**src/rtl/cpu_timer_if.sv**
```systemverilog
// -----------------------------------------------------------------------------
// cpu_timer_if
//   CPU system-bus view of the DMG timer/divider block.
//
//   Signals
//     t_cycle       CPU T-cycle index inside the current M-cycle (0..3)
//     bus_addr      CPU mem_addr
//     bus_enable    CPU mem_enable
//     bus_write     CPU mem_write
//     bus_data_in   CPU mem_data_out (write data towards the timer)
//     bus_data_out  read data returned to the top-level bus read mux
//     bus_selected  address decode hit for the timer register window
//
//   Modports
//     master  CPU side: drives cycle index, address, strobes and write data
//     slave   timer side: returns read data and the decode flag
// -----------------------------------------------------------------------------
interface cpu_timer_if;
   logic [1:0]  t_cycle;
   logic [15:0] bus_addr;
   logic        bus_enable;
   logic        bus_write;
   logic [7:0]  bus_data_in;
   logic [7:0]  bus_data_out;
   logic        bus_selected;

   modport master (
      output t_cycle, bus_addr, bus_enable, bus_write, bus_data_in,
      input  bus_data_out, bus_selected
   );

   modport slave (
      input  t_cycle, bus_addr, bus_enable, bus_write, bus_data_in,
      output bus_data_out, bus_selected
   );
endinterface

```
**src/rtl/cpu_timer.sv**
```systemverilog
// -----------------------------------------------------------------------------
// cpu_timer
//   DMG timer/divider: DIV (BASE_ADDR), TIMA (+1), TMA (+2), TAC (+3).
//   A free-running 16-bit divider feeds a selectable tap; each falling edge
//   of the gated tap increments TIMA. A TIMA overflow reads as 00 for four
//   clocks, then TIMA is reloaded from TMA together with a one-clock
//   interrupt pulse, followed by a four-clock reload window.
//
//   Ports
//     clk        system clock (4 MHz)
//     reset      synchronous reset, active high
//     bus        cpu_timer_if.slave: t_cycle, address, strobes, write data
//                in; combinational read data and decode flag out
//     irq_timer  one-clock registered timer interrupt request
// -----------------------------------------------------------------------------
module cpu_timer #(
   parameter logic [15:0] BASE_ADDR = 16'hFF04
) (
   input  logic       clk,
   input  logic       reset,
   cpu_timer_if.slave bus,
   output logic       irq_timer
);

   typedef enum logic [1:0] {
      S_IDLE    = 2'd0,
      S_PENDING = 2'd1,
      S_RELOAD  = 2'd2
   } state_e;

   localparam logic [1:0] OFF_DIV  = 2'd0;
   localparam logic [1:0] OFF_TIMA = 2'd1;
   localparam logic [1:0] OFF_TMA  = 2'd2;
   localparam logic [1:0] OFF_TAC  = 2'd3;

   // Registered state
   logic [15:0] div_q,  div_d;
   logic [7:0]  tima_q, tima_d;
   logic [7:0]  tma_q,  tma_d;
   logic [2:0]  tac_q,  tac_d;
   logic        timer_signal_q;
   state_e      state_q, state_d;
   logic [1:0]  cnt_q,  cnt_d;
   logic        irq_q,  irq_d;

   // Decode and datapath
   logic [15:0] offset;
   logic [1:0]  reg_sel;
   logic        selected;
   logic        commit;
   logic        commit_div, commit_tima, commit_tma, commit_tac;
   logic        tap_bit;
   logic        timer_signal;
   logic        tick;
   logic [7:0]  reload_base;
   logic [7:0]  rd_data;

   // ---------------------------------------------------------------------------
   // Address decode. Subtracting the base lets a single compare on the upper
   // offset bits cover the four-register window.
   // ---------------------------------------------------------------------------
   assign offset   = bus.bus_addr - BASE_ADDR;
   assign reg_sel  = offset[1:0];
   assign selected = bus.bus_enable && (offset[15:2] == 14'd0);

   // Writes take effect only on the last T-cycle edge, so each CPU M-cycle
   // produces exactly one commit.
   assign commit      = selected && bus.bus_write && (bus.t_cycle == 2'd3);
   assign commit_div  = commit && (reg_sel == OFF_DIV);
   assign commit_tima = commit && (reg_sel == OFF_TIMA);
   assign commit_tma  = commit && (reg_sel == OFF_TMA);
   assign commit_tac  = commit && (reg_sel == OFF_TAC);

   // ---------------------------------------------------------------------------
   // Tap selection and falling-edge detect. Falls caused by a DIV reset, a TAC
   // disable or a tap change count as ticks, like any other fall.
   // ---------------------------------------------------------------------------
   always_comb begin
      // NOTE: every signal written in always_comb is given a value on every
      // path (default first), otherwise synthesis infers a latch.
      tap_bit = 1'b0;
      case (tac_q[1:0])
         2'b00:   tap_bit = div_q[9];
         2'b01:   tap_bit = div_q[3];
         2'b10:   tap_bit = div_q[5];
         default: tap_bit = div_q[7];
      endcase
   end

   assign timer_signal = tac_q[2] & tap_bit;
   assign tick         = timer_signal_q & ~timer_signal;

   // ---------------------------------------------------------------------------
   // Read mux. The unused TAC bits read as ones.
   // ---------------------------------------------------------------------------
   always_comb begin
      rd_data = 8'hFF;
      if (selected) begin
         case (reg_sel)
            OFF_DIV:  rd_data = div_q[15:8];
            OFF_TIMA: rd_data = tima_q;
            OFF_TMA:  rd_data = tma_q;
            default:  rd_data = {5'b11111, tac_q};
         endcase
      end
   end

   assign bus.bus_data_out = rd_data;
   assign bus.bus_selected = selected;
   assign irq_timer        = irq_q;

   // ---------------------------------------------------------------------------
   // Next-state logic: register writes, TIMA counting and the overflow FSM.
   // ---------------------------------------------------------------------------
   always_comb begin
      div_d       = commit_div ? 16'h0000 : div_q + 16'd1;
      tima_d      = tima_q;
      tma_d       = commit_tma ? bus.bus_data_in : tma_q;
      tac_d       = commit_tac ? bus.bus_data_in[2:0] : tac_q;
      state_d     = state_q;
      cnt_d       = cnt_q;
      irq_d       = 1'b0;
      reload_base = tima_q;

      case (state_q)
         S_IDLE: begin
            // A TIMA write on the same edge as a tick wins and drops the tick.
            if (commit_tima) begin
               tima_d = bus.bus_data_in;
            end else if (tick) begin
               if (tima_q == 8'hFF) begin
                  tima_d  = 8'h00;
                  state_d = S_PENDING;
                  cnt_d   = 2'd3;
               end else begin
                  tima_d = tima_q + 8'd1;
               end
            end
         end

         S_PENDING: begin
            cnt_d = cnt_q - 2'd1;
            // A TIMA write here cancels the pending reload and interrupt.
            if (commit_tima) begin
               tima_d  = bus.bus_data_in;
               state_d = S_IDLE;
            end else if (cnt_q == 2'd0) begin
               // tma_d so that a TMA write on this very edge is reloaded.
               tima_d  = tma_d;
               irq_d   = 1'b1;
               state_d = S_RELOAD;
               cnt_d   = 2'd3;
            end else if (tick) begin
               tima_d = tima_q + 8'd1;
            end
         end

         S_RELOAD: begin
            cnt_d = cnt_q - 2'd1;
            // TIMA writes are ignored; a TMA write is mirrored into TIMA.
            if (commit_tma) begin
               reload_base = bus.bus_data_in;
            end
            tima_d = reload_base;
            if (cnt_q == 2'd0) begin
               state_d = S_IDLE;
            end
            if (tick) begin
               if (reload_base == 8'hFF) begin
                  tima_d  = 8'h00;
                  state_d = S_PENDING;
                  cnt_d   = 2'd3;
               end else begin
                  tima_d = reload_base + 8'd1;
               end
            end
         end

         default: begin
            state_d = S_IDLE;
         end
      endcase
   end

   // ---------------------------------------------------------------------------
   // State register
   // ---------------------------------------------------------------------------
   always_ff @(posedge clk) begin
      // NOTE: sequential state uses non-blocking assignments so every flop
      // samples pre-edge values regardless of statement order.
      if (reset) begin
         div_q          <= 16'h0000;
         tima_q         <= 8'h00;
         tma_q          <= 8'h00;
         tac_q          <= 3'b000;
         timer_signal_q <= 1'b0;
         state_q        <= S_IDLE;
         cnt_q          <= 2'd0;
         irq_q          <= 1'b0;
      end else begin
         div_q          <= div_d;
         tima_q         <= tima_d;
         tma_q          <= tma_d;
         tac_q          <= tac_d;
         timer_signal_q <= timer_signal;
         state_q        <= state_d;
         cnt_q          <= cnt_d;
         irq_q          <= irq_d;
      end
   end

endmodule

```
**src/flat_wrapper.sv**
```systemverilog
// flat-port wrapper written by rule: the top's interface ports become plain ports
module cpu_timer_flat 
#(
   parameter logic [15:0] BASE_ADDR = 16'hFF04
)
  (clk, reset, irq_timer, bus_t_cycle, bus_bus_addr, bus_bus_enable, bus_bus_write, bus_bus_data_in, bus_bus_data_out, bus_bus_selected);
  cpu_timer_if bus_i ();
  input  logic clk;
  input  logic reset;
  output logic irq_timer;
  input wire logic [$bits(bus_i.t_cycle)-1:0] bus_t_cycle;
  input wire logic [$bits(bus_i.bus_addr)-1:0] bus_bus_addr;
  input wire logic [$bits(bus_i.bus_enable)-1:0] bus_bus_enable;
  input wire logic [$bits(bus_i.bus_write)-1:0] bus_bus_write;
  input wire logic [$bits(bus_i.bus_data_in)-1:0] bus_bus_data_in;
  output wire logic [$bits(bus_i.bus_data_out)-1:0] bus_bus_data_out;
  output wire logic [$bits(bus_i.bus_selected)-1:0] bus_bus_selected;
  assign bus_i.t_cycle = bus_t_cycle;
  assign bus_i.bus_addr = bus_bus_addr;
  assign bus_i.bus_enable = bus_bus_enable;
  assign bus_i.bus_write = bus_bus_write;
  assign bus_i.bus_data_in = bus_bus_data_in;
  assign bus_bus_data_out = bus_i.bus_data_out;
  assign bus_bus_selected = bus_i.bus_selected;
  cpu_timer #(.BASE_ADDR(BASE_ADDR)) u_core (.clk(clk), .reset(reset), .bus(bus_i), .irq_timer(irq_timer));
endmodule
```
**config.mk**
```make
export PLATFORM = ihp-sg13g2
export DESIGN_NAME = cpu_timer_flat
export DESIGN_NICKNAME = d
export VERILOG_FILES = /design/src/rtl/cpu_timer_if.sv /design/src/rtl/cpu_timer.sv /design/src/flat_wrapper.sv
export SDC_FILE = /design/constraint.sdc
export NUM_CORES = 1
export LEC_CHECK = 0
export BUFFER_PORTS_ARGS = -buffer_cell sg13g2_buf_2
export CORE_ASPECT_RATIO = 1.5
export CORE_MARGIN = 25
export CORE_UTILIZATION = 60
export CTS_BUF_LIST = sg13g2_buf_8
export CTS_CLUSTER_DIAMETER = 30
export CTS_CLUSTER_SIZE = 8
export DETAILED_ROUTE_END_ITERATION = 8
export GPL_TIMING_DRIVEN = 0
export PLACE_DENSITY = 0.83
export SYNTH_ARGS = -nofsm -noshare
export SYNTH_HDL_FRONTEND = slang
export SYNTH_SLANG_ARGS = --single-unit
```
**constraint.sdc**
```tcl
create_clock -name clk -period 1.55 [get_ports clk]
set_input_delay 0.2325 -clock clk [delete_from_list [all_inputs] [get_ports clk]]
set_output_delay 0.2325 -clock clk [all_outputs]
set_load 0.02 [all_outputs]
```
==> results of run 1 <==
## sequential cells by signal (all words and copies together) (netlist names)
register / count
u_core.cnt_q: 2
u_core.div_q: 16
u_core.irq_timer: 1
u_core.state_q: 2
u_core.tac_q: 3
u_core.tima_q: 8
u_core.timer_signal_q: 1
u_core.tma_q: 8
## worst max-delay path, delay by kind of cell, from the launching register on
family,cells,cell delay [ns]
flops,1,0.17
buf+inv,3,0.30
compound gates,2,0.19
simple gates,4,0.63
xor+xnor,1,0.06
## routing by layer
| layer | track usage [%] | share of wire [%] | up-vias |
|---|---|---|---|
| Metal5 | 0 | 0.10 | - |
| Metal4 | 1.10 | 9.7 | 2 |
| Metal3 | 10.5 | 37 | 179 |
| Metal2 | 22.4 | 53 | 1408 |
| Metal1 | - | - | 1557 |
## cells in the final DEF, fill, tap and decap left out, types with 2 or more instances in the layout
master and instances:
nor4_1 2, nor2b_2 3, buf_8 13, nor3_2 2, nor2b_1 8, xor2_1 17, nand4_1 15, a22oi_1 3
nand2b_2 2, a21oi_1 20, and2_1 14, buf_4 4, a21o_1 7, xnor2_1 17, o21ai_1 25, inv_1 12
mux4_1 3, mux2_1 13, a221oi_1 13, tiehi 41, buf_2 51, nand3_1 21, nor2_2 2, dfrbpq_2 2
nor2_1 43, and3_1 6, nand2_1 32, dfrbpq_1 39, nor3_1 7, and4_1 5, or4_1 2, nand2b_1 6
or2_1 3, buf_1 37
## cells by family (layout without fill, tap and decap cells)
logic type	after synthesis	in the layout
AO/OA/AOI/OAI	68	68
XOR/XNOR	34	34
buffers and inverters	43	118
flip-flops	41	41
multiplexers	17	17
other	1	41
AND/OR/NAND/NOR	179	179
## timing repair
item                                    4_1_cts  5_1_grt
endpoints found under the hold margin         0        0
setup buffers                                 4       10
resized for setup                            11       21
hold buffers                                  0        0
pin swaps                                     1        8
endpoints found under the setup margin       21       28
## metrics by stage
step                      utilization [%]  setup slack (ns)  cells  setup TNS, ns
after floorplan                         -             0.162    423              0
after global placement               69.8           -0.0709    458         -0.149
after detailed placement             70.9            -0.221    472          -3.16
after CTS                            74.4           0.00206    491              0
after global routing                 76.1           -0.0112    498        -0.0123
final                                76.1            0.0570    498              0
## power groups by stage
stage / clock network [µW] / registers, µW / logic (µW)
4_1_cts: 749 / 1440 / 114
6_report: 737 / 1440 / 118
3_3_place_gp: 0 / 1460 / 108
5_1_grt: 788 / 1440 / 130
2_1_floorplan: 0 / 1460 / 67.2
3_5_place_dp: 0 / 1460 / 113
## worst max-delay path by stage
stage | startpoint | to | slack (ns) | cells past startpoint
after floorplan | bus_bus_write | u_core.tima_q[0] | 0.16 | 9
after global placement | bus_bus_addr[8] | u_core.tima_q[7] | -0.07 | 8
after detailed placement | bus_bus_addr[8] | u_core.tima_q[3] | -0.22 | 11
after CTS | bus_bus_addr[8] | bus_bus_data_out[4] | 0.002 | 8
after global routing | u_core.div_q[0] | u_core.div_q[15] | -0.01 | 10
final | u_core.tima_q[1] | u_core.tima_q[7] | 0.06 | 10
## area by class of cell
class / instances / area [µm²]
multi-input cells: 298 / 3230
plain buffers: 33 / 296
clock inverters: 7 / 38.1
inverters: 6 / 34.5
flip-flops and latches: 41 / 2010
tie cells: 41 / 298
fillers: 411 / 2110
repair buffers: 63 / 588
clock buffers: 9 / 212
==> summary.txt, run 1 <==
Synthesis
  • Complex-gate fraction of the synthesized area: 13.0%
  • Mapped Cells: 383
  • Largest cells by area after synthesis: dfrbpq_1, nor2_1, mux2_1
  • Seq/Total Area, Yosys: 36.2%
  • Area leader, netlist: dfrbpq_1
  • Yosys cell types: 35
  • Post-synthesis xor/xnor area fraction: 8.90%
  • Count leader, synth: nor2_1
  • Cell area after synthesis: 5550 µm²
  • Main combinational cell family by area after synthesis: simple AND/OR/NAND/NOR gates
  • Mean Syn Cell Area: 14.5 µm²
  • YS warnings: 1
  • Simple-gate area share of the yosys netlist: 29.2%
  • Multiplexer share of the synthesized area: 6.64%
  • Synthesized flop and latch total: 41
  • Main synth FF type: dfrbpq_1
  • Top cell type's share of synthesized area: 36.2%
  • Post-synth top cells: nor2_1, dfrbpq_1, nand2_1

Worst hold path
  • Hold path endpoint: u_core.tma_q[7]
  • Hold Startpoint: bus_bus_data_in[7]
  • Hold Path Class: input port to register
  • Worst hold path depth: 3

Power
  • Part of the power in registers: 62.8%
  • Combinational power share: 5.1%
  • Worst vdd ir: 6680 µV
  • Pwr/cell area: 343 nW/µm²
  • Clk pwr share: 32.1%
  • Leak: 0.164 µW
  • P_sw: 370 µW
  • Internal Pwr Total: 1930 µW
  • Pwr Total: 2300 µW
  • Switching fraction of total power: 16.1%

Critical path
  • Most frequent CP cell: a221oi_1
  • R2R Setup Slk: 0.06 ns
  • CP max FO: 8
  • Worst endpoint required time: 1.59 ns
  • CP peak stage delay: 0.20 ns
  • Reg2reg end: u_core.tima_q[7]
  • CP Launch Type: register
  • Critical Path Sink Type: register
  • Worst-path cell chain: buf_4 > and4_1 > buf_8 > and4_2 > buf_1 > xnor2_1 > nor3_1 > a221oi_1 > and2_1 > a221oi_1
  • R2r startpoint: u_core.tima_q[1]
  • Worst reg-to-reg path cell count: 10
  • CP max stage cell: and4_1
  • Arrival time worst endpoint: 1.53 ns
  • Critical path class: register to register

Routing
  • Routed wire length: 12,600 µm
  • Routed Metal4 length: 1220 µm
  • Pre-antenna DRT Iters: 5
  • Wl on Metal2: 6700 µm
  • Metal3 wire length: 4690 µm
  • # DRC: 0
  • DR iter-0 viols: 254
  • Routed vias: 3,146
  • Wire per inst: 25.4 µm
  • Detail Route Antenna Nets: 0
  • Vias per inst: 6.32

Place
  • Placer congestion estimate: 0.576
  • Post-DP HPWL: 9930 µm
  • Port Buffers: 35
  • Dpl cell area: 6260 µm²

CTS
  • CTS tree: built
  • Total CTS buffers: 9
  • Worst-skew pair later-pin latency: 0.18 ns
  • Root Buffer: buf_8
  • Clock Path Buffers: 2
  • H-tree levels: 3
  • Clock sink total: 41
  • CTS clk-pin slew, worst paths: 0.03 ns

STA
  • Hold slack: 0.262 ns
  • Slew headroom: 88.6%
  • Final worst path period need: 1.49 ns
  • Fmax: 670 MHz
  • Final clock skew: 0.00428 ns
  • Pins over their slew limit: 0
  • Tcrit/Tclk final: 96.3%
  • Final Hold Fails: 0
  • Worst-Margin Slew: 0.285 ns
  • Final setup viols: 0
  • Max-fanout violation count: 0

Global route
  • Largest net degree at the start of global routing: 9
  • Initial antenna violation count: 0
  • First-pass GRT wire length: 19,500 µm
  • All-layer global routing usage: 8.17%
  • Vias in the first global route: 2,948
  • Grt ovf: 0

Floorplanning
  • # rows: 30
  • Starting density of the core: 62.9%
  • # IOs: 40
  • Die H: 168 µm
  • Die X-Extent: 129 µm
  • # Taps: 0
  • Core Region: 8820 µm²
  • Die ar.: 21,600 µm²

Final layout
  • Share of post-route cells with drive strength above 1: 17.1%
  • Synthesis-to-finish area growth: 21.0%
  • Number of diodes: 0
  • Final instance area: 6710 µm²
  • Total Nets Final: 523

Flow run
  • Maxcap violations: 0

Outcome
  • Status: finished, final reports clean
(Power assumes the default switching activity.)
==> inputs of run 2 (changes only) <==
--- a/config.mk
+++ b/config.mk
@@ -8,13 +8,13 @@
 export BUFFER_PORTS_ARGS = -buffer_cell sg13g2_buf_2
 export CORE_ASPECT_RATIO = 1.5
 export CORE_MARGIN = 25
-export CORE_UTILIZATION = 60
+export CORE_UTILIZATION = 45
 export CTS_BUF_LIST = sg13g2_buf_8
 export CTS_CLUSTER_DIAMETER = 30
 export CTS_CLUSTER_SIZE = 8
 export DETAILED_ROUTE_END_ITERATION = 8
 export GPL_TIMING_DRIVEN = 0
-export PLACE_DENSITY = 0.83
+export PLACE_DENSITY = 0.65
 export SYNTH_ARGS = -nofsm -noshare
 export SYNTH_HDL_FRONTEND = slang
 export SYNTH_SLANG_ARGS = --single-unit
==> constraint.sdc (replaced) <==
create_clock -name clk -period 1.55 [get_ports clk]
set_input_delay 0.31 -clock clk [delete_from_list [all_inputs] [get_ports clk]]
set_output_delay 0.31 -clock clk [all_outputs]
set_load 0.02 [all_outputs]
==> summary.txt, run 2 (same netlist as run 1, synthesis figures left out) <==
Global route
  • Largest net degree at the start of global routing: 9 (unchanged)
  • Vias in the first global route: 3,013 (was 2,948)
  • Grt ovf: 0 (unchanged)
  • All-layer global routing usage: 7.05% (was 8.17%)
  • First-pass GRT wire length: 20,100 µm (was 19,500 µm)
  • Initial antenna violation count: 0 (unchanged)

Floorplanning
  • # Taps: 0 (unchanged)
  • # IOs: 40 (unchanged)
  • Starting density of the core: 46.7% (was 62.9%)
  • Core Region: 11,900 µm² (was 8820 µm²)
  • Die H: 186 µm (was 168 µm)
  • Die ar.: 26,200 µm² (was 21,600 µm²)
  • # rows: 35 (was 30)
  • Die X-Extent: 141 µm (was 129 µm)

Critical path
  • CP max stage cell: dfrbpq_2 (was and4_1)
  • Arrival time worst endpoint: 1.56 ns (was 1.53 ns)
  • Critical path class: register to register (unchanged)
  • Worst endpoint required time: 1.58 ns (was 1.59 ns)
  • CP max FO: 4 (was 8)
  • CP peak stage delay: 0.20 ns (about the same)
  • CP Launch Type: register (unchanged)
  • Critical Path Sink Type: register (unchanged)
  • Worst-path cell chain: mux2_1 > a221oi_1 > buf_2 > buf_2 > nand4_1 > xnor2_1 > o21ai_1 > a221oi_1 (was buf_4 > and4_1 > buf_8 > and4_2 > buf_1 > xnor2_1 > nor3_1 > a221oi_1 > and2_1 > a221oi_1)
  • Top Family by Delay on Critical Path: compound AO/OA/AOI/OAI gates (was simple AND/OR/NAND/NOR gates)
  • CP bufs+invs: 2 (was 3)

CTS
  • CTS Hold Bufs: 0 (unchanged)
  • CTS clk-pin slew, worst paths: 0.03 ns (about the same)
  • Clock Path Buffers: 2 (unchanged)
  • CTS tree: built (unchanged)
  • Clock sink total: 41 (unchanged)
  • H-tree levels: 3 (unchanged)
  • Worst-skew pair later-pin latency: 0.18 ns (about the same)
  • Total CTS buffers: 9 (unchanged)
  • Root Buffer: buf_8 (unchanged)

Final layout
  • Number of diodes: 0 (unchanged)
  • Synthesis-to-finish area growth: 24.5% (was 21.0%)
  • Filler instances: 673 (was 411)
  • Non-filler cells, final: 505 (was 498)
  • Top flop regs: u_core.div_q: 16 flops, u_core.tima_q: 8 flops, u_core.tma_q: 8 flops (unchanged)
  • Core Util, Final: 58.1% (was 76.1%)
  • Commonest cells after routing, fill and taps aside: buf_2, nor2_1, buf_1, tiehi, dfrbpq_1 (was buf_2, nor2_1, tiehi, dfrbpq_1, buf_1)
  • Commonest non-fill, non-tap cell in the layout: buf_2 (unchanged)
  • Max reg flops: 16 (unchanged)
  • Share of post-route cells with drive strength above 1: 18.2% (was 17.1%)
  • Final instance area: 6900 µm² (was 6710 µm²)
  • Total Nets Final: 530 (was 523)
  • Largest reg by FF count: u_core.div_q (unchanged)

Power
  • Pwr Total: 2310 µW (was 2300 µW)
  • Clk pwr share: 31.8% (was 32.1%)
  • Combinational power share: 5.6% (was 5.1%)
  • Pwr/cell area: 334 nW/µm² (was 343 nW/µm²)
  • Switching fraction of total power: 16.0% (was 16.1%)
  • Leak: 0.341 µW (was 0.164 µW)
  • P_sw: 369 µW (was 370 µW)
  • Internal Pwr Total: 1940 µW (was 1930 µW)
  • Worst vdd ir: 3600 µV (was 6680 µV)
  • Part of the power in registers: 62.6% (was 62.8%)

STA
  • Slew headroom: 90.0% (was 88.6%)
  • Final worst path period need: 1.53 ns (was 1.49 ns)
  • RSZ-0062 raised after global routing: yes
  • Final clock skew: 0.00425 ns (was 0.00428 ns)
  • Fmax: 654 MHz (was 670 MHz)
  • Max-fanout violation count: 0 (unchanged)
  • Tcrit/Tclk final: 98.7% (was 96.3%)
  • Final TNS setup: 0 ns (unchanged)
  • Final setup viols: 0 (unchanged)
  • Pins over their slew limit: 0 (unchanged)
  • Worst-Margin Slew: 0.250 ns (was 0.285 ns)
  • Final Hold Fails: 0 (unchanged)

Routing
  • Detail Route Antenna Nets: 0 (unchanged)
  • Pre-antenna DRT Iters: 5 (unchanged)
  • Wire per inst: 26.3 µm (was 25.4 µm)
  • DR iter-0 viols: 214 (was 254)
  • # DRC: 0 (unchanged)
  • Routed vias: 3,175 (was 3,146)
  • Vias per inst: 6.29 (was 6.32)
  • Routed wire length: 13,300 µm (was 12,600 µm)

Outcome
  • Status: finished, final reports clean (unchanged)

Place
  • Port Buffers: 35 (unchanged)
  • Placer congestion estimate: 0.479 (was 0.576)
  • Dpl cell area: 6260 µm² (unchanged)
  • Post-DP HPWL: 10,400 µm (was 9930 µm)
  • Placed Cells incl. Taps: 472 (unchanged)

Flow run
  • Maxcap violations: 0 (unchanged)

Worst hold path
  • Hold Path Class: register to register (was input port to register)
-- run 2: final timing paths --
kind                                 startpoint                to  slack [ns]  depth (start not counted)
worst min-delay path            u_core.div_q[0]   u_core.div_q[0]        0.32                          1
worst max register to register  u_core.tac_q[1]  u_core.tima_q[7]        0.02                          8
worst min register to register  u_core.div_q[0]   u_core.div_q[0]        0.32                          1
worst max-delay path            u_core.tac_q[1]  u_core.tima_q[7]        0.02                          8
-- run 2: repair_timing --
action,in CTS,in global routing
setup endpoints to repair,27,36
cloned,0,0
resized for setup,18,32
setup buffers,5,21
pin swaps,4,21
-- run 2: area by class of cell --
| class | count | area (µm²) | share of cell area (%) |
|---|---|---|---|
| tie | 41 | 298 | 4.31 |
| buffer | 30 | 283 | 4.10 |
| clock inverter | 7 | 38.1 | 0.552 |
| sequential | 41 | 2010 | 29.1 |
| multi-input combinational | 298 | 3260 | 47.2 |
| inverter | 6 | 34.5 | 0.499 |
| timing repair buffer | 73 | 769 | 11.1 |
| clock buffer | 9 | 212 | 3.07 |
-- run 2: worst reg2reg max path, stage delays in order, from the launching register on --
cell and delay [ns]:
dfrbpq_2 0.20, mux2_1 0.19, a221oi_1 0.16, buf_2 0.13, buf_2 0.11, nand4_1 0.16
xnor2_1 0.19, o21ai_1 0.10, a221oi_1 0.15
-- run 2: power groups by stage --
| stage | combinational, µW | sequential, µW | clock, µW |
|---|---|---|---|
| floorplan | 67.2 | 1460 | 0 |
| global placement | 110 | 1460 | 0 |
| detailed placement | 116 | 1460 | 0 |
| CTS | 117 | 1440 | 746 |
| global route | 141 | 1440 | 793 |
| finish | 129 | 1440 | 734 |
-- run 2: stage by stage --
step	setup WS, ns	hold slack (ns)
6_report	0.0208	0.316
5_1_grt	-0.0406	0.330
4_1_cts	0.00257	0.317
3_5_place_dp	-0.315	0.309
3_3_place_gp	-0.234	0.307
2_1_floorplan	0.0842	0.282
-- run 2: per-layer routing --
| layer | global-route usage (%) | share of wire [%] | up-vias | wire (µm) |
|---|---|---|---|---|
| Metal1 | - | - | 1571 | - |
| Metal2 | 20.8 | 57 | 1440 | 7580 |
| Metal3 | 8.34 | 34 | 164 | 4490 |
| Metal4 | 0.648 | 9.1 | 0 | 1200 |
| Metal5 | 0.0968 | 0 | - | 0 |
==> inputs of run 3 (changes only) <==
--- a/config.mk
+++ b/config.mk
@@ -5,7 +5,7 @@
 export SDC_FILE = /design/constraint.sdc
 export NUM_CORES = 1
 export LEC_CHECK = 0
-export BUFFER_PORTS_ARGS = -buffer_cell sg13g2_buf_2
+export BUFFER_PORTS_ARGS = -buffer_cell sg13g2_buf_4
 export CORE_ASPECT_RATIO = 1.5
 export CORE_MARGIN = 25
 export CORE_UTILIZATION = 45
==> constraint.sdc (replaced) <==
create_clock -name clk -period 1.55 [get_ports clk]
set_input_delay 0.31 -clock clk [delete_from_list [all_inputs] [get_ports clk]]
set_output_delay 0.31 -clock clk [all_outputs]
set_load 0.01 [all_outputs]
==> summary.txt, run 3 (same netlist as run 1, synthesis figures left out) <==
Outcome
  • Status: finished, final reports clean (unchanged)

Final layout
  • Synthesis-to-finish area growth: 28.3% (was 24.5%)
  • Share of post-route cells with drive strength above 1: 18.8% (was 18.2%)
  • Sequential cell area: 2010 µm² (unchanged)
  • Top flop regs: u_core.div_q: 16 flops, u_core.tima_q: 8 flops, u_core.tma_q: 8 flops (unchanged)
  • Commonest cells after routing, fill and taps aside: nor2_1, tiehi, buf_1, dfrbpq_1, buf_4 (was buf_2, nor2_1, buf_1, tiehi, dfrbpq_1)
  • Non-filler cells, final: 506 (was 505)
  • Filler instances: 665 (was 673)
  • Multi-input logic area: 3260 µm² (about the same)
  • Number of diodes: 0 (unchanged)
  • Max reg flops: 16 (unchanged)
  • Core Util, Final: 59.9% (was 58.1%)
  • Total Nets Final: 531 (was 530)
  • Largest reg by FF count: u_core.div_q (unchanged)

STA
  • Pins over their slew limit: 0 (unchanged)
  • Final TNS setup: 0 ns (unchanged)
  • Worst-Margin Slew: 0.266 ns (was 0.250 ns)
  • Slew headroom: 89.4% (was 90.0%)
  • Final clock skew: 0.00291 ns (was 0.00425 ns)
  • Final setup viols: 0 (unchanged)
  • Max-fanout violation count: 0 (unchanged)
  • Fmax: 664 MHz (was 654 MHz)
  • Final worst slack: 0.0445 ns (was 0.0208 ns)
  • Final Hold Fails: 0 (unchanged)
  • Hold slack: 0.318 ns (was 0.316 ns)
  • Final worst path period need: 1.51 ns (was 1.53 ns)
  • RSZ-0062 raised after global routing: yes (unchanged)
  • Tcrit/Tclk final: 97.1% (was 98.7%)

CTS
  • Total CTS buffers: 9 (unchanged)
  • H-tree levels: 3 (unchanged)
  • Root Buffer: buf_8 (unchanged)
  • CTS tree: built (unchanged)
  • Clock Path Buffers: 2 (unchanged)
  • Worst-skew pair later-pin latency: 0.17 ns (was 0.18 ns)
  • Clock sink total: 41 (unchanged)
  • CTS clk-pin slew, worst paths: 0.03 ns (about the same)

Routing
  • Routed Metal4 length: 1200 µm (about the same)
  • Detail Route Antenna Nets: 0 (unchanged)
  • Metal3 wire length: 4550 µm (was 4490 µm)
  • Routed vias: 3,100 (was 3,175)
  • Pre-antenna DRT Iters: 5 (unchanged)
  • DR iter-0 viols: 319 (was 214)
  • Vias per inst: 6.13 (was 6.29)
  • Routed wire length: 13,600 µm (was 13,300 µm)
  • Wl on Metal2: 7810 µm (was 7580 µm)
  • # DRC: 0 (unchanged)
  • Wire per inst: 26.8 µm (was 26.3 µm)

Worst hold path
  • Hold Path Class: register to register (unchanged)

Place
  • Post-DP HPWL: 10,600 µm (was 10,400 µm)
  • Pre-CTS WS: -0.364 ns (was -0.315 ns)
  • Placed Cells incl. Taps: 472 (unchanged)
  • Placer congestion estimate: 0.467 (was 0.479)
  • Port Buffers: 35 (unchanged)

Floorplanning
  • Die H: 186 µm (unchanged)
  • Starting density of the core: 46.7% (unchanged)
  • # IOs: 40 (unchanged)
  • Die ar.: 26,200 µm² (unchanged)
  • Core Region: 11,900 µm² (unchanged)
  • Die X-Extent: 141 µm (unchanged)
  • # rows: 35 (unchanged)
  • # Taps: 0 (unchanged)

Critical path
  • CP Launch Type: input port (was register)
  • CP max FO: 5 (was 4)
  • Arrival time worst endpoint: 1.55 ns (was 1.56 ns)
  • Critical path class: input port to register (was register to register)
  • Critical Path Sink Type: register (unchanged)
  • Worst endpoint required time: 1.60 ns (was 1.58 ns)

Global route
  • Vias in the first global route: 2,962 (was 3,013)
  • First-pass GRT wire length: 20,600 µm (was 20,100 µm)
  • Largest net degree at the start of global routing: 9 (unchanged)
  • Grt ovf: 0 (unchanged)
  • Initial antenna violation count: 0 (unchanged)
  • All-layer global routing usage: 7.25% (was 7.05%)

Flow run
  • Maxcap violations: 0 (unchanged)

Power
  • Leak: 0.332 µW (was 0.341 µW)
  • Pwr/cell area: 326 nW/µm² (was 334 nW/µm²)
  • Worst vdd ir: 3790 µV (was 3600 µV)
[run 3: cell type report]
cell class	count	area share (%)
Buffer	31	4.18
Clock buffer	9	2.98
Clock inverter	7	0.535
Inverter	6	0.459
Multi-Input combinational cell	298	45.9
Sequential cell	41	28.3
Tie cell	41	4.18
Timing Repair Buffer	73	13.5
[run 3: critical path: stages]
cell	delay, ns
buf_4	0.06
nor2b_2	0.13
and2_1	0.11
buf_1	0.11
nand4_1	0.15
buf_4	0.13
buf_16	0.08
buf_8	0.07
mux2_1	0.13
a221oi_1	0.14
nand2_1	0.09
o21ai_1	0.04
[run 3: per-layer routing]
| metal | global-route usage (%) | up-vias | part of all wire [%] |
|---|---|---|---|
| Metal5 | 0 | - | 0 |
| Metal4 | 0.900 | 0 | 8.8 |
| Metal3 | 8.82 | 148 | 34 |
| Metal2 | 21.0 | 1383 | 58 |
| Metal1 | - | 1569 | - |
[run 3: per-stage QoR]
step / total power (µW) / cell area [µm²]
final: 2320 / 7120
after global routing: 2400 / 7120
after CTS: 2330 / 6790
after detailed placement: 1590 / 6450
after global placement: 1580 / 6340
after floorplan: 1520 / 5840
[run 3: where the power goes]
part	switching, µW	total (µW)	internal (µW)
combinational	70.9	141	69.7
sequential	4.40	1440	1440
clock	296	737	440
[run 3: what timing repair did]
| item | in CTS | in global routing |
|---|---|---|
| resized for setup | 19 | 33 |
| setup buffers | 6 | 18 |
| setup endpoints to repair | 28 | 37 |
| pin swaps | 3 | 19 |
| hold buffers | 0 | 0 |
[run 3: final timing paths]
check	start	end	slack (ns)	cells after the start
hold reg to reg	u_core.tma_q[7]	u_core.tma_q[7]	0.32	2
hold / removal	u_core.tma_q[7]	u_core.tma_q[7]	0.32	2
setup reg to reg	u_core.tima_q[0]	u_core.tima_q[7]	0.05	9
setup / recovery	bus_bus_addr[2]	u_core.tima_q[4]	0.04	12
